--- src/rtl/cmd_sequencer.sv ---
// cmd_sequencer: pops 16-bit command words {opcode, arg} from the host input
// FIFO and executes them one at a time. It drives the CS, AUX, MOSI and SCK
// buffer lines, samples MISO, and pushes XFER results to the output FIFO.
//
// Optional feature: define SEQ_SPI_MODE_EN to add opcode 0x31, which selects
// CPOL/CPHA. Without it the shifter is fixed to SPI mode 0 and 0x31 is an
// unknown opcode.
module cmd_sequencer #(
  parameter logic [7:0] DIV_RESET = 8'd3
) (
  input  logic        clock,
  input  logic        reset,
  input  logic        in_nempty,
  input  logic [15:0] in_data,
  output logic        in_pop,
  input  logic        out_full,
  output logic        out_shift,
  output logic [15:0] out_data,
  input  logic        miso,
  output logic        mosi,
  output logic        sck,
  output logic        cs,
  output logic        aux,
  output logic        busy,
  output logic        error
);

  // FSM encoding
  localparam logic [2:0] ST_IDLE     = 3'd0;
  localparam logic [2:0] ST_EXEC     = 3'd1;
  localparam logic [2:0] ST_SHIFT_LO = 3'd2;
  localparam logic [2:0] ST_SHIFT_HI = 3'd3;
  localparam logic [2:0] ST_PUSH     = 3'd4;
  localparam logic [2:0] ST_DELAY    = 3'd5;

  // Opcodes
  localparam logic [7:0] OP_CS_LO  = 8'h01;
  localparam logic [7:0] OP_CS_HI  = 8'h02;
  localparam logic [7:0] OP_AUX    = 8'h03;
  localparam logic [7:0] OP_WRITE  = 8'h10;
  localparam logic [7:0] OP_XFER   = 8'h11;
  localparam logic [7:0] OP_DELAY  = 8'h20;
  localparam logic [7:0] OP_DIV    = 8'h30;
  localparam logic [7:0] OP_MODE   = 8'h31;
  localparam logic [7:0] OP_CLRERR = 8'h3F;

  logic [2:0]  state_reg,    state_next;
  logic [15:0] cmd_reg,      cmd_next;
  logic [7:0]  div_reg,      div_next;
  logic [7:0]  cnt_reg,      cnt_next;     // divider phase count, or delay count
  logic [2:0]  bit_reg,      bit_next;     // current bit index, MSB first
  logic [7:0]  rx_reg,       rx_next;
  logic        mosi_reg,     mosi_next;
  logic        sck_reg,      sck_next;
  logic        cs_reg,       cs_next;
  logic        aux_reg,      aux_next;
  logic        error_reg,    error_next;
  logic [15:0] out_data_reg, out_data_next;

  logic [7:0] opcode;
  logic [7:0] arg;
  logic [7:0] rx_shifted;
  logic       cpol;
  logic       cpha;
  logic       mode_op_hit;

  assign opcode     = cmd_reg[15:8];
  assign arg        = cmd_reg[7:0];
  assign rx_shifted = {rx_reg[6:0], miso};

`ifdef SEQ_SPI_MODE_EN
  logic cpol_reg;
  logic cpha_reg;

  assign cpol        = cpol_reg;
  assign cpha        = cpha_reg;
  assign mode_op_hit = (opcode == OP_MODE);

  // Mode register: only written by an EXEC of opcode 0x31, so a byte in flight never sees a change
  always_ff @(posedge clock) begin
    if (reset) begin
      cpol_reg <= 1'b0;
      cpha_reg <= 1'b0;
    end else if (state_reg == ST_EXEC && opcode == OP_MODE) begin
      cpol_reg <= arg[1];
      cpha_reg <= arg[0];
    end
  end
`else
  assign cpol        = 1'b0;
  assign cpha        = 1'b0;
  assign mode_op_hit = 1'b0;
`endif

  // Handshake strobes are combinational so the pop/push lands on the same edge
  // that the FSM consumes or retires the word; reset masks them immediately.
  assign in_pop    = (state_reg == ST_IDLE) && in_nempty && !reset;
  assign out_shift = (state_reg == ST_PUSH) && !out_full && !reset;
  assign busy      = (state_reg != ST_IDLE);
  assign out_data  = out_data_reg;
  assign mosi      = mosi_reg;
  assign sck       = sck_reg;
  assign cs        = cs_reg;
  assign aux       = aux_reg;
  assign error     = error_reg;

  // Next-state and datapath decode for the command FSM
  always_comb begin
    state_next    = state_reg;
    cmd_next      = cmd_reg;
    div_next      = div_reg;
    cnt_next      = cnt_reg;
    bit_next      = bit_reg;
    rx_next       = rx_reg;
    mosi_next     = mosi_reg;
    sck_next      = sck_reg;
    cs_next       = cs_reg;
    aux_next      = aux_reg;
    error_next    = error_reg;
    out_data_next = out_data_reg;

    case (state_reg)
      ST_IDLE: begin
        if (in_nempty) begin
          cmd_next   = in_data;
          state_next = ST_EXEC;
        end
      end

      ST_EXEC: begin
        state_next = ST_IDLE;
        case (opcode)
          OP_CS_LO:  cs_next  = 1'b0;
          OP_CS_HI:  cs_next  = 1'b1;
          OP_AUX:    aux_next = arg[0];
          OP_WRITE, OP_XFER: begin
            // Divider is sampled here, so a DIV change only affects later bytes
            state_next = ST_SHIFT_LO;
            cnt_next   = div_reg;
            bit_next   = 3'd7;
            sck_next   = cpol;
            if (!cpha) begin
              mosi_next = arg[7];
            end
          end
          OP_DELAY: begin
            cnt_next   = arg;
            state_next = ST_DELAY;
          end
          OP_DIV:    div_next   = arg;
          OP_CLRERR: error_next = 1'b0;
          default: begin
            if (mode_op_hit) begin
              // Idle clock level follows the newly selected CPOL
              sck_next = arg[1];
            end else begin
              error_next = 1'b1;
            end
          end
        endcase
      end

      // First half of each bit: sck at its idle level
      ST_SHIFT_LO: begin
        if (cnt_reg == 8'd0) begin
          state_next = ST_SHIFT_HI;
          sck_next   = ~cpol;
          cnt_next   = div_reg;
          if (!cpha) begin
            rx_next = rx_shifted;
          end else begin
            mosi_next = arg[bit_reg];
          end
        end else begin
          cnt_next = cnt_reg - 8'd1;
        end
      end

      // Second half of each bit: sck at its active level
      ST_SHIFT_HI: begin
        if (cnt_reg == 8'd0) begin
          sck_next = cpol;
          if (cpha) begin
            rx_next = rx_shifted;
          end
          if (bit_reg == 3'd0) begin
            if (opcode == OP_XFER) begin
              state_next    = ST_PUSH;
              out_data_next = {OP_XFER, (cpha ? rx_shifted : rx_reg)};
            end else begin
              state_next = ST_IDLE;
            end
          end else begin
            state_next = ST_SHIFT_LO;
            bit_next   = bit_reg - 3'd1;
            cnt_next   = div_reg;
            if (!cpha) begin
              mosi_next = arg[bit_reg - 3'd1];
            end
          end
        end else begin
          cnt_next = cnt_reg - 8'd1;
        end
      end

      // Wait for room in the output FIFO; out_shift fires on the leaving cycle
      ST_PUSH: begin
        if (!out_full) begin
          state_next = ST_IDLE;
        end
      end

      ST_DELAY: begin
        if (cnt_reg == 8'd0) begin
          state_next = ST_IDLE;
        end else begin
          cnt_next = cnt_reg - 8'd1;
        end
      end

      default: state_next = ST_IDLE;
    endcase
  end

  // State and pin registers; reset drops any in-flight command
  always_ff @(posedge clock) begin
    if (reset) begin
      state_reg    <= ST_IDLE;
      cmd_reg      <= 16'h0000;
      div_reg      <= DIV_RESET;
      cnt_reg      <= 8'd0;
      bit_reg      <= 3'd0;
      rx_reg       <= 8'h00;
      mosi_reg     <= 1'b0;
      sck_reg      <= 1'b0;
      cs_reg       <= 1'b1;
      aux_reg      <= 1'b0;
      error_reg    <= 1'b0;
      out_data_reg <= 16'h0000;
    end else begin
      state_reg    <= state_next;
      cmd_reg      <= cmd_next;
      div_reg      <= div_next;
      cnt_reg      <= cnt_next;
      bit_reg      <= bit_next;
      rx_reg       <= rx_next;
      mosi_reg     <= mosi_next;
      sck_reg      <= sck_next;
      cs_reg       <= cs_next;
      aux_reg      <= aux_next;
      error_reg    <= error_next;
      out_data_reg <= out_data_next;
    end
  end

endmodule
--- config.mk ---
export PLATFORM = ihp-sg13g2
export DESIGN_NAME = cmd_sequencer
export DESIGN_NICKNAME = d
export VERILOG_FILES = /design/src/rtl/cmd_sequencer.sv
export SDC_FILE = /design/constraint.sdc
export NUM_CORES = 1
export LEC_CHECK = 0
export CORE_MARGIN = 20
export CORE_UTILIZATION = 41
export DETAILED_ROUTE_END_ITERATION = 7
export DONT_BUFFER_PORTS = 1
export PLACE_DENSITY = 0.58
export SKIP_LAST_GASP = 1
export SYNTH_ARGS = -nofsm -noshare
export SYNTH_HDL_FRONTEND = slang
export SYNTH_SLANG_ARGS = --single-unit
--- constraint.sdc ---
create_clock -name clock -period 4.05 [get_ports clock]
set_input_delay 0.405 -clock clock [delete_from_list [all_inputs] [get_ports clock]]
set_output_delay 0.405 -clock clock [all_outputs]
set_load 0.01 [all_outputs]
==> results of run 1 <==
area by class of cell:
type,instances,area (um2),area share (%)
timing repair buffer,16,116.1,1.724
sequential,60,2939,43.64
tie,66,479.0,7.112
multi-input combinational,288,2743,40.73
inverter,8,43.55,0.6466
clock inverter,4,21.77,0.3233
clock buffer,17,391.9,5.819
worst paths after layout:
| check | startpoint | endpoint | slack (ps) | cells after the start |
|---|---|---|---|---|
| worst max-delay path | state_reg[1]$_SDFFE_PP0P_ | in_pop | 2420 | 4 |
| worst min-delay path | reset | state_reg[0]$_SDFFE_PP0P_ | 120 | 1 |
| worst max register to register | cnt_reg[0]$_SDFFE_PP0P_ | rx_reg[2]$_SDFFE_PP0P_ | 2520 | 5 |
| worst min register to register | rx_reg[7]$_SDFFE_PP0P_ | out_data[7]$_SDFFE_PP0P_ | 290 | 2 |
routing by layer:
| metal | vias to the layer above | global-route usage, % | share of wire (%) |
|---|---|---|---|
| Metal1 | 1447 | - | - |
| Metal2 | 1212 | 14.22 | 52 |
| Metal3 | 30 | 9.740 | 46 |
| Metal4 | 0 | 0 | 1.4 |
| Metal5 | - | 0 | 0 |
kinds of logic after synthesis:
kind of cell           Yosys count  share of synthesized area [%]
and+or+nand+nor                178                          25.50
DFF                             60                          48.71
AOI/OAI and AO/OA               96                          15.39
other                            2                         0.2405
buffers and inverters           35                          5.592
muxes                           14                          4.570
worst max-delay path, cell delays in order (launching register included):
cell	delay, ps
dfrbpq_1	190
buf_1	140
nor3_1	240
nand2_1	180
nor2_1	150
power groups by stage:
stage / sequential [mW] / clock (mW) / combinational [mW]
floorplan: 0.837 / 0 / 0.0852
CTS: 0.835 / 0.491 / 0.0904
finish: 0.835 / 0.478 / 0.0917
global route: 0.837 / 0.518 / 0.103
detailed placement: 0.843 / 0 / 0.0898
global placement: 0.843 / 0 / 0.0896
through the flow:
step / utilization, % / power, mW
after floorplan: - / 0.9225
after global placement: 44.60 / 0.9328
after detailed placement: 44.60 / 0.9329
after CTS: 47.52 / 1.417
after global routing: 47.52 / 1.458
final: 47.52 / 1.404
cells in the mapped netlist, types with 6 or more instances:
| master | instances | area [um2] |
|---|---|---|
| mux2_1 | 12 | 217.7 |
| nand3_1 | 7 | 63.50 |
| nand2_1 | 81 | 587.9 |
| nor2_1 | 16 | 116.1 |
| nor4_1 | 6 | 65.32 |
| nand2b_1 | 20 | 181.4 |
| nor3_1 | 7 | 63.50 |
| dfrbpq_1 | 60 | 2939 |
| a21oi_1 | 57 | 517.1 |
| o21ai_1 | 24 | 217.7 |
| inv_1 | 8 | 43.55 |
| and2_1 | 12 | 108.9 |
| or2_1 | 7 | 63.50 |
| buf_1 | 19 | 137.9 |
==> run metrics, run 1 <==
kind of end point of the critical path=output port; GRT overflow=0; clock latency at the later pin of the worst-skew pair=330 ps; hold crit path type=input pin to register; drt pass-1 iters=4; Synth Flop Type=dfrbpq_1; max reg flops=16; Required @ worst endpoint=3640 ps; f_max=0.6117 GHz; starting density of the core=42.58%; # rows=31; Synth Instances=385; Ant. Diodes=0; Worst IR Drop VDD=4.750 mV; Final setup violation count=0; internal power=1.154 mW; Startpoint Class=register; switching power total=250.4 uW; share of cells above drive strength 1=5.447%; vias after detailed routing=2689; WL Metal2=5638 um; most frequent cells in the layout=81 x nand2_1, 60 x dfrbpq_1, 60 x tiehi; WL Metal3=4967 um; WL Metal4=154 um; YS warnings=1; max-fanout violation count=1; violated checks=fanout limit; Worst Setup Path Type=register to output port; Cell Pwr Density=208.5 nW/um2; GP Congestion=0.5143; Final Slew Violations=0; RSZ-0062 raised after global routing=no; placed cells=438; sequential power share=59.4%; IO Pins=45; hold buffer count at cts=0; hold_ws=125.0 ps; Syn-to-layout area delta=11.61%; skew final=3.700 ps; fillers=872; Comb power frac=6.5%; DRC viols=0; CP Max Fanout=8; worst slack at placement=2530 ps; Max-slew headroom=86.25%; GRT Util Overall=5.862%; fin crit share=40.37%; vias in the first global route=2645; placed cell areas=6321 um2; post-route cell area=6735 um2; H-tree lvl count=4; clk sink count=60; Non-Filler Instances=459; total CTS buffers=17; hpwl dp=7985 um; IO buf count=0; post-CTS setup buffers=0; worst-margin pin slew=344.8 ps; CTS tree=done; Core ar.=14170 um2; vias per cell=5.858; DRT iter0 DRCs=123; leakage power=484.6 nW; status=complete, but fails checks; fin crit period=1635 ps; Resized cells post-CTS=0; Post-layout nets=478; first-pass GRT wire length=17090 um; DR WL/cell=23.44 um; #FFs+latches synth=60; Mean Syn Cell Area=15.67 um2; worst-case clock buffer depth=2; Die W=161.3 um; setup TNS=0 ps; commonest non-fill, non-tap cell in the layout=nand2_1; initial antenna violation count=0; sequential area share after synthesis=48.71%; Synth cell types=36; final hold vios=0; largest net degree at the start of global routing=52; full die area=26020 um2; mapped cell area=6035 um2; sw frac=17.83%; clock group share of total power=34.0%; clock slew seen by the registers of the worst setup and hold paths=30 ps; setup slack after layout=2415 ps; Post-DRT Antenna Nets=0; die height=161.3 um; WL final=10760 um; root buffer cell=buf_4; max-cap violation count=0; CP arrival=1230 ps; tap cells=0
Note: power is estimated with default switching activity, not from simulation.
==> inputs of run 2 (changes only) <==
--- a/config.mk
+++ b/config.mk
@@ -9,7 +9,7 @@
 export CORE_UTILIZATION = 41
 export DETAILED_ROUTE_END_ITERATION = 7
 export DONT_BUFFER_PORTS = 1
-export PLACE_DENSITY = 0.58
+export PLACE_DENSITY = 0.6
 export SKIP_LAST_GASP = 1
 export SYNTH_ARGS = -nofsm -noshare
 export SYNTH_HDL_FRONTEND = slang
==> constraint.sdc (replaced) <==
create_clock -name clock -period 1.4 [get_ports clock]
set_input_delay 0.14 -clock clock [delete_from_list [all_inputs] [get_ports clock]]
set_output_delay 0.14 -clock clock [all_outputs]
set_load 0.01 [all_outputs]
==> run 2 against run 1 <==
Net effect: the run ends with hold timing, fanout limit unresolved; clock-buffer cell count stayed put; combinational power grew to 4.0 times the previous value; clock power grew to 2.9 times the previous value; highest routed layer is now Metal5.
==> run metrics, run 2 (synthesis gave the netlist of run 1 again) <==
status=complete, but fails checks; violated checks=hold timing, fanout limit; Post-DRT Antenna Nets=0; root buffer cell=buf_4; GRT overflow=0; clk sink count=60; Final Slew Violations=0; starting density of the core=42.58%; final hold vios=32; GRT Util Overall=6.189%; most frequent cells in the layout=80 x nand2_1, 60 x dfrbpq_1, 60 x tiehi; max reg flops=16; fin crit share=99.82%; first-pass GRT wire length=18170 um; final core occ=52.15%; area of the multi-input gates=2789 um2; fin crit period=1397 ps; clock slew seen by the registers of the worst setup and hold paths=30 ps; hold_ws=-137.9 ps; share of cells above drive strength 1=8.858%; leakage power=462.5 nW; Die W=161.3 um; Worst Setup Path Type=register to register; IO Pins=45; fillers=802; WL final=11380 um; GP Congestion=0.5083; clock latency at the later pin of the worst-skew pair=330 ps; # rows=31; RSZ-0062 raised after global routing=yes; Cell Pwr Density=560.8 nW/um2; drt pass-1 iters=4; DRC viols=0; commonest non-fill, non-tap cell in the layout=nand2_1; H-tree lvl count=4; tap cells=0; Sequential Area=2939 um2; initial antenna violation count=0; DRT iter0 DRCs=151; total CTS buffers=17; Worst IR Drop VDD=9.313 mV; Required @ worst endpoint=1610 ps; CTS tree=done; setup TNS=0 ps; CP arrival=1610 ps; Syn-to-layout area delta=22.49%; largest net degree at the start of global routing=52; worst-case clock buffer depth=2; max-fanout violation count=1; CP Max Fanout=4; Startpoint Class=register; skew final=2.941 ps; Max-slew headroom=89.39%; worst-margin pin slew=266.1 ps; vias per cell=5.594; Ant. Diodes=0; max-cap violation count=0; Core ar.=14170 um2; kind of end point of the critical path=register; hold crit path type=input pin to register; Post-layout nets=527; DR WL/cell=22.39 um; IO buf count=0; Final setup violation count=0; vias in the first global route=2958; f_max=0.7156 GHz; full die area=26020 um2; hpwl dp=8520 um; die height=161.3 um; vias after detailed routing=2842
[run 2: through the flow]
step	instances	hold WS, ps	power [mW]	setup slack, ps	cell area [um2]
after floorplan	449	241.2	2.669	72.09	6499
after global placement	467	218.8	2.732	-55.69	6577
after detailed placement	467	217.0	2.734	15.91	6577
after CTS	498	-131.0	4.140	9.805	7172
after global routing	508	-140.7	4.295	-46.87	7392
final	508	-137.9	4.145	2.512	7392
[run 2: what timing repair did]
| item | CTS | global route |
|---|---|---|
| endpoints found under the setup margin | 2 | 31 |
| pin swaps | 0 | 5 |
| hold endpoints to repair | 48 | 38 |
| setup buffers | 0 | 3 |
| hold buffers | 10 | 7 |
| gates resized for setup | 2 | 14 |
[run 2: cell type report]
cell class	count	area share [%]
tie	66	6.480
multi-input combinational	288	37.73
inverter	8	0.5891
sequential	60	39.76
timing repair buffer	65	9.843
clock buffer	17	5.302
clock inverter	4	0.2946
[run 2: metal layers]
metal   GRT usage [%]  vias to the layer above  wire, um  part of all wire (%)
Metal5              0                        -         5                 0.044
Metal4        0.07013                        4       329                   2.9
Metal3          9.753                       56      4754                    42
Metal1              -                     1545         -                     -
Metal2          15.64                     1237      6286                    55
[run 2: worst paths after layout]
path / from / slack (ps) / to / cells after the start
setup / recovery: cmd_reg[15]$_SDFFE_PP0P_ / 3 / cnt_reg[2]$_SDFFE_PP0P_ / 6
hold / removal: reset / -140 / cnt_reg[2]$_SDFFE_PP0P_ / 1
setup reg to reg: cmd_reg[15]$_SDFFE_PP0P_ / 3 / cnt_reg[2]$_SDFFE_PP0P_ / 6
hold reg to reg: rx_reg[7]$_SDFFE_PP0P_ / 290 / rx_reg[7]$_SDFFE_PP0P_ / 2
[run 2: power breakdown]
| group | internal [mW] | switching [mW] |
|---|---|---|
| Clock | 0.868 | 0.501 |
| Sequential | 2.38 | 0.0349 |
| Combinational | 0.165 | 0.199 |
| Total | 3.41 | 0.735 |
[run 2: worst max-delay path: stages, from the launching register on]
cell	delay [ps]
dfrbpq_1	190
or4_1	280
nor4_1	240
a21oi_2	150
nand2b_1	180
o21ai_1	160
a21oi_2	80
==> inputs of run 3 (changes only) <==
--- a/config.mk
+++ b/config.mk
@@ -5,6 +5,7 @@
 export SDC_FILE = /design/constraint.sdc
 export NUM_CORES = 1
 export LEC_CHECK = 0
+export CORE_ASPECT_RATIO = 1.75
 export CORE_MARGIN = 20
 export CORE_UTILIZATION = 41
 export DETAILED_ROUTE_END_ITERATION = 7
==> run 3 against run 2 <==
Net effect: the flow still finishes with violations (hold timing, fanout limit); first-iteration DRC count up 0.66%; clock skew rose by 3.2 ps; via count is 3.6% higher; non-clock buffer count increased by 2; hold slack better by 44 ps.
==> run metrics, run 3 (synthesis gave the netlist of run 1 again) <==
status=complete, but fails checks; violated checks=hold timing, fanout limit; hold crit path type=input pin to register; vias in the first global route=2846; drt pass-1 iters=4; Hold Crit Depth=1; Sequential Area=2939 um2; DR WL/cell=24.69 um; final hold vios=45; clk sink count=60; most frequent cells in the layout=79 x nand2_1, 60 x dfrbpq_1, 60 x tiehi; Final setup violation count=0; commonest non-fill, non-tap cell in the layout=nand2_1; fillers=798; H-tree lvl count=4; Post-layout nets=529; total CTS buffers=17; clock group share of total power=45.9%; Critical R2R Capture=cnt_reg[1]$_SDFFE_PP0P_; GRT overflow=0; Hold Crit Start=reset; r2r startpoint=cmd_reg[15]$_SDFFE_PP0P_; hpwl dp=9491 um; setup slack after layout=54.13 ps; leakage power=444.1 nW; Max-slew headroom=91.06%; max-cap violation count=0; area of the multi-input gates=2829 um2; die height=200.5 um; Die W=131.7 um; RSZ-0062 raised after global routing=yes; switching power total=888.4 uW; sw frac=17.30%; initial antenna violation count=0; fin crit share=96.13%; skew final=6.102 ps; starting density of the core=42.70%; Comb power frac=6.9%; clock latency at the later pin of the worst-skew pair=290 ps; GP Congestion=0.4995; f_max=0.7430 GHz; post-route cell area=7728 um2; critical path's slowest cell=or4_1; max-fanout violation count=1; IO buf count=0; Final Slew Violations=0; root buffer cell=buf_8; crit-path max cell delay=280 ps; r2r setup slk=50 ps; # rows=41; Worst Setup Path Type=register to register; vias per cell=5.775; DRT iter0 DRCs=152; CP arrival=1520 ps; CP delay by family, top=simple AND/OR/NAND/NOR gates; kind of end point of the critical path=register; Startpoint Class=register; worst-case clock buffer depth=2; worst slack at placement=-3.904 ps; Power, Total=5.135 mW; Cell Pwr Density=664.5 nW/um2; hold_ws=-94.18 ps; first-pass GRT wire length=19200 um; Required @ worst endpoint=1570 ps; Syn-to-layout area delta=28.05%; Min-Delay Endpoint=out_data[8]$_SDFFE_PP0P_; Buf/Inv on CP=1; CP Max Fanout=4; Post-DRT Antenna Nets=0; CTS tree=done; worst-margin pin slew=224.2 ps; IO Pins=45; GRT Util Overall=6.827%; placed cell areas=6543 um2; fin crit period=1346 ps; vias after detailed routing=2945; WL final=12590 um; largest net degree at the start of global routing=52; Ant. Diodes=0; share of cells above drive strength 1=9.020%; R2R cell count=7; full die area=26410 um2; max reg flops=16; Core ar.=14130 um2; tap cells=0; Worst IR Drop VDD=12.66 mV; internal power=4.246 mW; sequential power share=47.2%; clock slew seen by the registers of the worst setup and hold paths=30 ps; DRC viols=0; Cell Chain, Critical Path=or4_1, nor4_2, buf_1, mux2_2, a22oi_1, nand2b_1, a21oi_1
## run 3: cell type report
cell class | count | share of cell area (%)
Clock inverter | 4 | 0.2818
Tie cell | 66 | 6.199
Timing Repair Buffer | 67 | 8.617
Sequential cell | 60 | 38.04
Inverter | 8 | 0.5635
Clock buffer | 17 | 9.697
Multi-Input combinational cell | 288 | 36.60
## run 3: how the worst max path moves through the flow
stage | from | to | slack, ps | cells after the start
floorplan | cmd_reg[15]$_SDFFE_PP0P_ | cnt_reg[2]$_SDFFE_PP0P_ | 70 | 7
global placement | cnt_reg[4]$_SDFFE_PP0P_ | cnt_reg[0]$_SDFFE_PP0P_ | 40 | 6
detailed placement | cmd_reg[15]$_SDFFE_PP0P_ | cnt_reg[0]$_SDFFE_PP0P_ | -4 | 5
CTS | cmd_reg[15]$_SDFFE_PP0P_ | cnt_reg[0]$_SDFFE_PP0P_ | 7 | 5
global route | state_reg[1]$_SDFFE_PP0P_ | div_reg[1]$_SDFFE_PP1P_ | 5 | 5
finish | cmd_reg[15]$_SDFFE_PP0P_ | cnt_reg[1]$_SDFFE_PP0P_ | 50 | 7
## run 3: routing by layer
layer / track usage [%] / vias up / routed length, um
Metal1: - / 1555 / -
Metal2: 20.81 / 1304 / 7838
Metal3: 8.037 / 86 / 4157
Metal4: 0.3260 / 0 / 595
Metal5: 0 / - / 0
## run 3: metrics by stage
stage | hold slack (ps) | setup TNS (ps) | instances | util [%]
6_report | -94.18 | 0 | 510 | 54.67
5_1_grt | -92.45 | 0 | 510 | 54.67
4_1_cts | -90.95 | 0 | 494 | 52.75
3_5_place_dp | 226.1 | -3.904 | 465 | 46.29
3_3_place_gp | 219.7 | 0 | 465 | 46.29
2_1_floorplan | 241.2 | 0 | 449 | -
## run 3: power groups by stage
stage	logic [mW]	registers [mW]	clock network, mW
global placement	0.295	2.44	0
global route	0.393	2.43	2.48
detailed placement	0.299	2.44	0
finish	0.353	2.42	2.36
CTS	0.316	2.42	2.40
floorplan	0.246	2.42	0
## run 3: repair_timing
action                                  CTS  global route
endpoints found under the setup margin    1            23
hold buffers                              8             9
cloned                                    0             0
setup buffers                             0             7
hold endpoints to repair                 44            41
pin swaps                                 0             3
resized for setup                         2            11
